`config.mk`:
```
export PLATFORM = asap7
export DESIGN_NAME = axi2apb_sched_flat
export DESIGN_NICKNAME = d
export VERILOG_FILES = /design/src/rtl/axi2apb_pkg.sv /design/src/rtl/axi2apb_sched_if.sv /design/src/rtl/axi2apb_wdt.sv /design/src/rtl/axi2apb_sched.sv /design/src/flat_wrapper.sv
export SDC_FILE = /design/constraint.sdc
export NUM_CORES = 1
export LEC_CHECK = 0
export BUFFER_PORTS_ARGS = -buffer_cell BUFx2_ASAP7_75t_R
export CORE_ASPECT_RATIO = 1.75
export CORE_MARGIN = 2.5
export CORE_UTILIZATION = 56
export CORNER = BC
export CTS_BUF_LIST = BUFx4_ASAP7_75t_R
export DETAILED_ROUTE_END_ITERATION = 10
export HOLD_SLACK_MARGIN = 5.0
export PLACE_DENSITY_LB_ADDON = 0.3
export SYNTH_ARGS = -nofsm -noshare
export SYNTH_HDL_FRONTEND = slang
export SYNTH_HIERARCHICAL = 1
export SYNTH_MINIMUM_KEEP_SIZE = 0
export SYNTH_SLANG_ARGS = --single-unit
```
`constraint.sdc`:
```
# times in ps, capacitances in fF
create_clock -name ACLK -period 285 [get_ports ACLK]
set_clock_uncertainty 15 [all_clocks]
set_input_delay 42.75 -clock ACLK [delete_from_list [all_inputs] [get_ports ACLK]]
set_output_delay 42.75 -clock ACLK [all_outputs]
set_load 2 [all_outputs]
```
`src/rtl/axi2apb_pkg.sv`:
```
// Shared constants for the AXI-to-APB request scheduler: bus widths,
// response codes and FSM state encodings.
package axi2apb_pkg;

  localparam int unsigned ADDR_W  = 32;
  localparam int unsigned PADDR_W = 16;
  localparam int unsigned DATA_W  = 32;

  localparam logic [1:0] OKAY   = 2'b00;
  localparam logic [1:0] EXOKAY = 2'b01;
  localparam logic [1:0] SLVERR = 2'b10;
  localparam logic [1:0] DECERR = 2'b11;

  localparam logic [1:0] ST_IDLE   = 2'd0;
  localparam logic [1:0] ST_SETUP  = 2'd1;
  localparam logic [1:0] ST_ACCESS = 2'd2;
  localparam logic [1:0] ST_RESP   = 2'd3;

endpackage

```
`src/rtl/axi2apb_sched_if.sv`:
```
// Request/response and APB signal bundle for axi2apb_sched.
// master = scheduler view, slave = requester plus APB target view.
interface axi2apb_sched_if;
  import axi2apb_pkg::*;

  logic               rd_req;
  logic [ADDR_W-1:0]  rd_addr;
  logic               wr_req;
  logic [ADDR_W-1:0]  wr_addr;
  logic [DATA_W-1:0]  wr_data;
  logic               rd_gnt;
  logic               wr_gnt;
  logic               rd_done;
  logic [DATA_W-1:0]  rd_data;
  logic [1:0]         rd_resp;
  logic               wr_done;
  logic [1:0]         wr_resp;
  logic [PADDR_W-1:0] PADDR;
  logic               PWRITE;
  logic               PSEL;
  logic               PENABLE;
  logic [DATA_W-1:0]  PWDATA;
  logic [DATA_W-1:0]  PRDATA;
  logic               PREADY;
  logic               PSLVERR;

  modport master (
    input  rd_req, rd_addr, wr_req, wr_addr, wr_data, PRDATA, PREADY, PSLVERR,
    output rd_gnt, wr_gnt, rd_done, rd_data, rd_resp, wr_done, wr_resp,
           PADDR, PWRITE, PSEL, PENABLE, PWDATA
  );

  modport slave (
    output rd_req, rd_addr, wr_req, wr_addr, wr_data, PRDATA, PREADY, PSLVERR,
    input  rd_gnt, wr_gnt, rd_done, rd_data, rd_resp, wr_done, wr_resp,
           PADDR, PWRITE, PSEL, PENABLE, PWDATA
  );

endinterface

```
`src/rtl/axi2apb_wdt.sv`:
```
// ACCESS-phase wait counter: counts stalled cycles and flags the last
// permitted one so the scheduler can force termination.
module axi2apb_wdt #(
  parameter int unsigned TIMEOUT = 15
) (
  input  logic clk_i,
  input  logic rst_ni,
  input  logic clear_i,
  input  logic enable_i,
  output logic expired_o
);

  localparam int unsigned CW = $clog2(TIMEOUT + 1);

  logic [CW-1:0] cnt_q, cnt_d;

  assign expired_o = (cnt_q == CW'(TIMEOUT - 1));

  always_comb begin
    cnt_d = cnt_q;
    if (clear_i) begin
      cnt_d = '0;
    end else if (enable_i && !expired_o) begin
      cnt_d = cnt_q + 1'b1;
    end
  end

  always_ff @(posedge clk_i) begin
    if (!rst_ni) begin
      cnt_q <= '0;
    end else begin
      cnt_q <= cnt_d;
    end
  end

endmodule

```
`src/rtl/axi2apb_sched.sv`:
```
// Arbitrates single read/write requests onto an APB master port with
// address decode, wait-state timeout and read-streak write fairness.
module axi2apb_sched
  import axi2apb_pkg::*;
#(
  parameter int unsigned TIMEOUT   = 15,
  parameter int unsigned RD_STREAK = 4,
  parameter logic [3:0]  DEC_NIB   = 4'hA
) (
  input logic             ACLK,
  input logic             ARESETn,
  axi2apb_sched_if.master bus
);

  localparam int unsigned SW = $clog2(RD_STREAK + 1);

  logic [1:0]         state_q, state_d;
  logic               dir_q, dir_d;
  logic [PADDR_W-1:0] paddr_q, paddr_d;
  logic [DATA_W-1:0]  wdata_q, wdata_d;
  logic [DATA_W-1:0]  rdata_q, rdata_d;
  logic [1:0]         resp_q, resp_d;
  logic [SW-1:0]      streak_q, streak_d;

  logic              idle, pick_wr, take_rd, take_wr, hit, expired, psel;
  logic [ADDR_W-1:0] req_addr;
  logic              unused_addr_bits;

  // Grants are combinational in IDLE so the transfer enters SETUP on the next edge.
  assign idle     = (state_q == ST_IDLE) && ARESETn;
  assign pick_wr  = bus.wr_req && (!bus.rd_req || (streak_q == SW'(RD_STREAK)));
  assign take_wr  = idle && pick_wr;
  assign take_rd  = idle && bus.rd_req && !pick_wr;
  assign req_addr = pick_wr ? bus.wr_addr : bus.rd_addr;
  assign hit      = (req_addr[ADDR_W-1 -: 4] == DEC_NIB);
  assign unused_addr_bits = ^req_addr[ADDR_W-5:PADDR_W];

  axi2apb_wdt #(.TIMEOUT(TIMEOUT)) u_wdt (
    .clk_i     (ACLK),
    .rst_ni    (ARESETn),
    .clear_i   (state_q != ST_ACCESS),
    .enable_i  ((state_q == ST_ACCESS) && !bus.PREADY),
    .expired_o (expired)
  );

  always_comb begin
    state_d  = state_q;
    dir_d    = dir_q;
    paddr_d  = paddr_q;
    wdata_d  = wdata_q;
    rdata_d  = rdata_q;
    resp_d   = resp_q;
    streak_d = streak_q;
    case (state_q)
      ST_IDLE: begin
        if (take_rd || take_wr) begin
          dir_d   = take_wr;
          paddr_d = req_addr[PADDR_W-1:0];
          wdata_d = take_wr ? bus.wr_data : '0;
          rdata_d = '0;
          if (hit) begin
            state_d = ST_SETUP;
          end else begin
            state_d = ST_RESP;
            resp_d  = DECERR;
          end
          if (take_wr || !bus.wr_req) begin
            streak_d = '0;
          end else if (streak_q != SW'(RD_STREAK)) begin
            streak_d = streak_q + 1'b1;
          end
        end
      end
      ST_SETUP: state_d = ST_ACCESS;
      ST_ACCESS: begin
        if (bus.PREADY) begin
          rdata_d = dir_q ? '0 : bus.PRDATA;
          resp_d  = bus.PSLVERR ? SLVERR : OKAY;
          state_d = ST_RESP;
        end else if (expired) begin
          resp_d  = SLVERR;
          state_d = ST_RESP;
        end
      end
      ST_RESP: state_d = ST_IDLE;
      default: state_d = ST_IDLE;
    endcase
  end

  always_ff @(posedge ACLK) begin
    if (!ARESETn) begin
      state_q  <= ST_IDLE;
      dir_q    <= 1'b0;
      paddr_q  <= '0;
      wdata_q  <= '0;
      rdata_q  <= '0;
      resp_q   <= OKAY;
      streak_q <= '0;
    end else begin
      state_q  <= state_d;
      dir_q    <= dir_d;
      paddr_q  <= paddr_d;
      wdata_q  <= wdata_d;
      rdata_q  <= rdata_d;
      resp_q   <= resp_d;
      streak_q <= streak_d;
    end
  end

  assign psel        = (state_q == ST_SETUP) || (state_q == ST_ACCESS);
  assign bus.PSEL    = psel;
  assign bus.PENABLE = (state_q == ST_ACCESS);
  assign bus.PWRITE  = psel && dir_q;
  assign bus.PADDR   = psel ? paddr_q : '0;
  assign bus.PWDATA  = (psel && dir_q) ? wdata_q : '0;
  assign bus.rd_gnt  = take_rd;
  assign bus.wr_gnt  = take_wr;
  assign bus.rd_done = ARESETn && (state_q == ST_RESP) && !dir_q;
  assign bus.wr_done = ARESETn && (state_q == ST_RESP) && dir_q;
  assign bus.rd_data = rdata_q;
  assign bus.rd_resp = resp_q;
  assign bus.wr_resp = resp_q;

endmodule
```
`src/flat_wrapper.sv`:
```
// flat-port wrapper written by rule: the top's interface ports become plain ports
module axi2apb_sched_flat import axi2apb_pkg::*;
#(
  parameter int unsigned TIMEOUT   = 15,
  parameter int unsigned RD_STREAK = 4,
  parameter logic [3:0]  DEC_NIB   = 4'hA
)
  (ACLK, ARESETn, bus_rd_req, bus_rd_addr, bus_wr_req, bus_wr_addr, bus_wr_data, bus_PRDATA, bus_PREADY, bus_PSLVERR, bus_rd_gnt, bus_wr_gnt, bus_rd_done, bus_rd_data, bus_rd_resp, bus_wr_done, bus_wr_resp, bus_PADDR, bus_PWRITE, bus_PSEL, bus_PENABLE, bus_PWDATA);
  axi2apb_sched_if bus_i ();
  input logic ACLK;
  input logic ARESETn;
  input wire logic [$bits(bus_i.rd_req)-1:0] bus_rd_req;
  input wire logic [$bits(bus_i.rd_addr)-1:0] bus_rd_addr;
  input wire logic [$bits(bus_i.wr_req)-1:0] bus_wr_req;
  input wire logic [$bits(bus_i.wr_addr)-1:0] bus_wr_addr;
  input wire logic [$bits(bus_i.wr_data)-1:0] bus_wr_data;
  input wire logic [$bits(bus_i.PRDATA)-1:0] bus_PRDATA;
  input wire logic [$bits(bus_i.PREADY)-1:0] bus_PREADY;
  input wire logic [$bits(bus_i.PSLVERR)-1:0] bus_PSLVERR;
  output wire logic [$bits(bus_i.rd_gnt)-1:0] bus_rd_gnt;
  output wire logic [$bits(bus_i.wr_gnt)-1:0] bus_wr_gnt;
  output wire logic [$bits(bus_i.rd_done)-1:0] bus_rd_done;
  output wire logic [$bits(bus_i.rd_data)-1:0] bus_rd_data;
  output wire logic [$bits(bus_i.rd_resp)-1:0] bus_rd_resp;
  output wire logic [$bits(bus_i.wr_done)-1:0] bus_wr_done;
  output wire logic [$bits(bus_i.wr_resp)-1:0] bus_wr_resp;
  output wire logic [$bits(bus_i.PADDR)-1:0] bus_PADDR;
  output wire logic [$bits(bus_i.PWRITE)-1:0] bus_PWRITE;
  output wire logic [$bits(bus_i.PSEL)-1:0] bus_PSEL;
  output wire logic [$bits(bus_i.PENABLE)-1:0] bus_PENABLE;
  output wire logic [$bits(bus_i.PWDATA)-1:0] bus_PWDATA;
  assign bus_i.rd_req = bus_rd_req;
  assign bus_i.rd_addr = bus_rd_addr;
  assign bus_i.wr_req = bus_wr_req;
  assign bus_i.wr_addr = bus_wr_addr;
  assign bus_i.wr_data = bus_wr_data;
  assign bus_i.PRDATA = bus_PRDATA;
  assign bus_i.PREADY = bus_PREADY;
  assign bus_i.PSLVERR = bus_PSLVERR;
  assign bus_rd_gnt = bus_i.rd_gnt;
  assign bus_wr_gnt = bus_i.wr_gnt;
  assign bus_rd_done = bus_i.rd_done;
  assign bus_rd_data = bus_i.rd_data;
  assign bus_rd_resp = bus_i.rd_resp;
  assign bus_wr_done = bus_i.wr_done;
  assign bus_wr_resp = bus_i.wr_resp;
  assign bus_PADDR = bus_i.PADDR;
  assign bus_PWRITE = bus_i.PWRITE;
  assign bus_PSEL = bus_i.PSEL;
  assign bus_PENABLE = bus_i.PENABLE;
  assign bus_PWDATA = bus_i.PWDATA;
  axi2apb_sched #(.TIMEOUT(TIMEOUT), .RD_STREAK(RD_STREAK), .DEC_NIB(DEC_NIB)) u_core (.ACLK(ACLK), .ARESETn(ARESETn), .bus(bus_i));
endmodule
```
==> results.txt, run 1 <==
Routed wire length = 2020 um
Commonest cells post-synth = DFFHQNx1 (92), INVx1 (86), AND3x1 (71)
Reg-to-reg critical path endpoint = u_core/paddr_q[2]
Port bufs = 200
Hold Slack = 11.6 ps
Initial DRC count = 148
Post_cts resized = 0
Area contributors post-synth = DFFHQNx1 (37%), AND3x1 (8.6%), AND2x2 (6.5%)
Die area = 272 um^2
Setup Fix Bufs, Post-CTS = 0
Clock tree buffer depth = 2
Slew Viols, Final = 0
Share of cells above drive strength 1 = 58.8%
Synth Instances = 568
TNS Setup = 0 ps
CP peak stage delay = 43 ps
Via density per instance = 6.30
CORE AREA = 124 um^2
Clock sinks = 92
FFs w/ async S/R, synth = 0%
Yosys warns = 34
Cell variety after synth = 34
Vias in the first global route = 5,994
Crit. End Element = primary output
Worst rel slew slack = 57.3%
Status = finished, final reports clean
Critical R2R Launch = u_core/state_q[0]
CP Data Required Time = 227 ps
FP Rows = 54
WHS Endpoint = u_core/bus.rd_data[7]
Peak Freq = 3530 MHz
Clk slew on worst S/H paths = 23 ps
Largest net degree at the start of global routing = 59
Worst IR drop on VDD = 3.84 mV
Mapped Area = 72.4 um^2
Seq/Total Area, Yosys = 37.1%
Overall Global Routing Usage = 8.81%
Hpwl dp = 1510 um
Beginning of the worst hold path = bus_PRDATA[7]
Final Setup Violations = 0
PwrDens = 12,600 nW/um^2
# fillers = 579
Final Hold Fails = 0
Average cell area after synthesis = 0.127 um^2
Die Y-Extent = 20.0 um
Synth Flop Type = DFFHQNx1
Crit path time final = 283 ps
Leak = 57.2 nW
H-tree depth = 3
Max cap viols = 0
Critical-path top delay cell = DFFHQNx1
Crit-path max FO = 33
Vias = 6,000
Antenna-violating nets left = 0
CTS tree = built
Cell with the most instances after synthesis = DFFHQNx1
Ant diodes = 0
Worst R2R Path Depth = 6
Hold path cells = 4
RD Place Congestion = 0.534
Wire per inst = 2.13 um
Setup CP Type = flop to primary output
Flops & latches, synth = 92
First-pass GRT wire length = 3080 um
Worst R2R Setup Slack = 22 ps
CTS buffer count = 9
RSZ-0062 raised after global routing = false
Total grt overflow = 0
Drc violations = 0
CP arrival = 226 ps
Layout Nets = 973
Clock Tree Root = BUFx4
Final worst path period share = 99.4%
Crit path launch type = flop
Clock Latency Late Sink = 48 ps
Area Growth Syn to Fin = 31.0%
Worst Tran Pin Value = 137 ps
Initial Util = 58.2%
Worst path cell trace = XNOR2x2 > OR2x6 > NOR2x2 > BUFx2
Area leader, netlist = DFFHQNx1
Chip width = 13.6 um
HP Class = input port to flop
Share of the synthesized area in the top cell type = 37.1%
Num ports = 225
Drt first pass iters = 4
Synth Net Count = 702
-- per-stage QoR --
step                area [um^2]  util (%)  std cells  power, mW  setup slack, ps
global route               94.8      76.2        952       1.23            0.133
floorplan                  72.4         -        568      0.852             72.5
detailed placement         86.5      69.5        841      0.914             49.1
CTS                        94.7      76.1        950       1.20             12.3
finish                     94.8      76.2        952       1.19             1.62
global placement           86.5      69.5        841      0.909             52.3
-- layout by cell type, fill, tap and decap left out, drive strengths merged, types with 9 or more instances in the layout --
cell	instances
BUF	317
INV	97
DFFHQN	92
AND3	72
AND2	54
NOR2	51
OR2	34
AO32	33
AOI21	19
OA21	18
OA31	16
OA211	9
-- report_power, final --
group	leakage, nW	total [mW]	switching [mW]	internal (mW)
combinational	41.0	0.372	0.201	0.171
clock	1.06	0.265	0.176	0.0889
sequential	15.1	0.557	0.0221	0.535
total	57.2	1.19	0.399	0.795
-- what timing repair did --
action	CTS	global route
hold buffers	94	2
endpoints found under the hold margin	80	2
setup endpoints to repair	1	0
-- worst max-delay path, delay by kind of cell, from the launching register on --
kind | cells | cell delay (ps)
and+or+nand+nor | 2 | 49
DFF | 1 | 43
xor gates and xnor gates | 1 | 29
buffers and inverters | 1 | 19
-- sequential cells by signal, indices dropped and copies added, names as in the netlist --
register,flops
u_core/paddr_q,16
u_core/dir_q,1
u_core/bus.rd_data,32
u_core/state_q,2
u_core/bus.rd_resp,2
u_core/wdata_q,32
u_core/streak_q,3
u_core/u_wdt/cnt_q,4
-- logic make-up (layout without fill, tap and decap cells) --
logic type / Yosys count / in the layout / synth area share [%]
and+or+nand+nor: 227 / 227 / 30.4
buffers and inverters: 138 / 414 / 12.3
AOI/OAI and AO/OA: 108 / 108 / 19.5
DFF: 92 / 92 / 37.1
xor gates and xnor gates: 3 / 3 / 0.685
-- metal layers --
metal | up-vias | part of all wire [%] | GRT usage [%] | routed length [um]
M1 | 2410 | - | - | -
M2 | 3075 | 29 | 14.4 | 582
M3 | 395 | 50 | 18.3 | 1000
M4 | 120 | 13 | 5.74 | 269
M5 | 0 | 8.3 | 4.67 | 167
M6 | 0 | 0 | 0 | 0
M7 | - | 0 | 0 | 0
-- how the worst max path moves through the flow --
stage | end | startpoint
2_1_floorplan | bus_PWDATA[10] | u_core/state_q[1]
3_3_place_gp | bus_rd_gnt | ARESETn
3_5_place_dp | bus_rd_gnt | u_core/state_q[0]
4_1_cts | bus_rd_gnt | u_core/state_q[0]
5_1_grt | bus_PWDATA[17] | u_core/state_q[1]
6_report | bus_PWDATA[22] | u_core/state_q[1]
-- layout make-up --
cell class / count / area, um^2 / area share [%]
multi-input cells: 338 / 36.6 / 38.6
repair buffers: 308 / 22.7 / 24.0
inverters: 90 / 4.02 / 4.24
flip-flops and latches: 92 / 26.8 / 28.3
well taps: 108 / 3.15 / 3.32
clock buffers: 9 / 0.919 / 0.969
clock inverters: 7 / 0.539 / 0.569
Power figures use the tool's default switching activity.
==> run 2, diff against run 1 <==
--- a/config.mk
+++ b/config.mk
@@ -5,10 +5,10 @@
 export SDC_FILE = /design/constraint.sdc
 export NUM_CORES = 1
 export LEC_CHECK = 0
-export BUFFER_PORTS_ARGS = -buffer_cell BUFx2_ASAP7_75t_R
+export BUFFER_PORTS_ARGS = -buffer_cell BUFx4_ASAP7_75t_R
 export CORE_ASPECT_RATIO = 1.75
 export CORE_MARGIN = 2.5
-export CORE_UTILIZATION = 56
+export CORE_UTILIZATION = 52
 export CORNER = BC
 export CTS_BUF_LIST = BUFx4_ASAP7_75t_R
 export DETAILED_ROUTE_END_ITERATION = 10
==> constraint.sdc (replaced) <==
# times in ps, capacitances in fF
create_clock -name ACLK -period 262 [get_ports ACLK]
set_clock_uncertainty 15 [all_clocks]
set_input_delay 39.3 -clock ACLK [delete_from_list [all_inputs] [get_ports ACLK]]
set_output_delay 39.3 -clock ACLK [all_outputs]
set_load 2 [all_outputs]
==> run 2 against run 1 <==
Global-route usage is 0.52 points lower. First-iteration DRC count increased by 17%. Final cell count is 0.11% lower. Hold slack got worse by 5.3 ps. Via count increased by 0.12%. Non-clock buffer count shrank 7.
==> results.txt, run 2 (synthesized netlist as in run 1, its figures left out) <==
Crit path launch type = flop
TNS Setup = 0 ps
Clock Tree Root = BUFx4
Vias in the first global route = 5,861
Commonest non-fill, non-tap cell in the layout = BUFx4
Finished Core Util = 74.3%
Crit path time final = 255 ps
Commonest non-fill, non-tap cells in the layout = BUFx4 (211), DFFHQNx1 (92), INVx1 (86), BUFx2 (81), AND3x1 (71)
Final Setup Violations = 0
M4 WL = 276 um
Die area = 287 um^2
Status = finished, final reports clean
Worst Tran Pin Value = 111 ps
Drc violations = 0
CP Data Required Time = 208 ps
Chip width = 13.9 um
Initial DRC count = 173
Clock Latency Late Sink = 48 ps
Setup CP Type = flop to primary output
Final Hold Fails = 0
Worst IR drop on VDD = 5.28 mV
Area occupied by registers = 26.8 um^2
M3 wire len = 961 um
CTS tree = built
Overall Global Routing Usage = 8.29%
Antenna-violating nets left = 0
Die Y-Extent = 20.6 um
Crit-path max FO = 9
Final worst path period share = 97.5%
Clock tree buffer depth = 2
Total grt overflow = 0
Worst rel slew slack = 65.3%
Port bufs = 200
Area Growth Syn to Fin = 39.9%
PwrDens = 13,400 nW/um^2
Largest net degree at the start of global routing = 65
Ant diodes = 0
RSZ-0062 raised after global routing = false
# fillers = 636
Drt first pass iters = 4
CTS buffer count = 9
Vias = 6,007
First-pass GRT wire length = 3070 um
FP Rows = 57
Wire per inst = 2.17 um
Share of cells above drive strength 1 = 58.5%
CORE AREA = 136 um^2
Via density per instance = 6.32
Routed length on M2 = 618 um
Area of the multi-input gates = 36.6 um^2
Leak = 66.2 nW
Clk slew on worst S/H paths = 23 ps
Slew Viols, Final = 0
Layout Nets = 966
HP Class = input port to flop
Routed wire length = 2060 um
Max cap viols = 0
H-tree depth = 3
CP arrival = 201 ps
Num ports = 225
Clock sinks = 92
RD Place Congestion = 0.568
Initial Util = 53.1%
Peak Freq = 3920 MHz
Worst R2R Setup Slack = 37 ps
Crit. End Element = primary output
Hpwl dp = 1570 um
==> run 2: cell count changes in the layout (fill, tap and decap cells not counted), sizes merged <==
cell	change
BUF	-5
INV	-2
==> run 2: worst max-delay path, stage by stage, from the launching register on <==
cell	delay, ps
DFFHQNx1	44
XNOR2x2	29
OR2x6	24
BUFx12f	20
NOR2x2	8
BUFx4	19
==> run 2: metrics by stage <==
step | setup slack, ps | area [um^2] | cells | hold slack, ps | total power [mW]
after CTS | 3.80 | 99.6 | 928 | 5.01 | 1.35
after global routing | 1.17 | 101 | 951 | 4.21 | 1.40
after detailed placement | 25.1 | 92.9 | 849 | 38.4 | 1.04
final | 6.68 | 101 | 951 | 6.34 | 1.36
after floorplan | 53.0 | 72.4 | 568 | 37.6 | 0.927
after global placement | 28.3 | 92.9 | 849 | 38.1 | 1.04
==> run 2: metal layers <==
metal | part of all wire, % | track usage (%)
M7 | 0 | 0
M4 | 13 | 5.79
M6 | 0 | 0
M2 | 30 | 13.9
M3 | 47 | 16.0
M5 | 9.8 | 5.24
==> run 2: power breakdown <==
part	leakage, nW	switching (mW)	total [mW]	internal (mW)
clock network	1.18	0.191	0.305	0.114
registers	15.1	0.0239	0.606	0.582
logic	49.9	0.219	0.448	0.229
total	66.2	0.434	1.36	0.925
==> run 2: timing repair <==
item	CTS	global route
gates resized for setup	5	1
hold endpoints to repair	59	22
pin swaps	0	1
endpoints found under the setup margin	22	3
hold buffers	59	22
setup buffers	4	1
==> run 2: final timing paths <==
kind	endpoint	start	cells past startpoint
min	u_core/wdata_q[14]	bus_wr_data[14]	3
max reg2reg	u_core/wdata_q[26]	u_core/state_q[0]	6
max	bus_PWDATA[20]	u_core/state_q[1]	5
min reg2reg	u_core/paddr_q[4]	u_core/paddr_q[4]	2
==> run 2: layout make-up <==
class / instances / area share, %
Clock buffer: 11 / 1.11
Clock inverter: 5 / 0.446
Inverter: 90 / 3.97
Multi-Input combinational cell: 338 / 36.2
Sequential cell: 92 / 26.5
Tap cell: 114 / 3.28
Timing Repair Buffer: 301 / 28.5
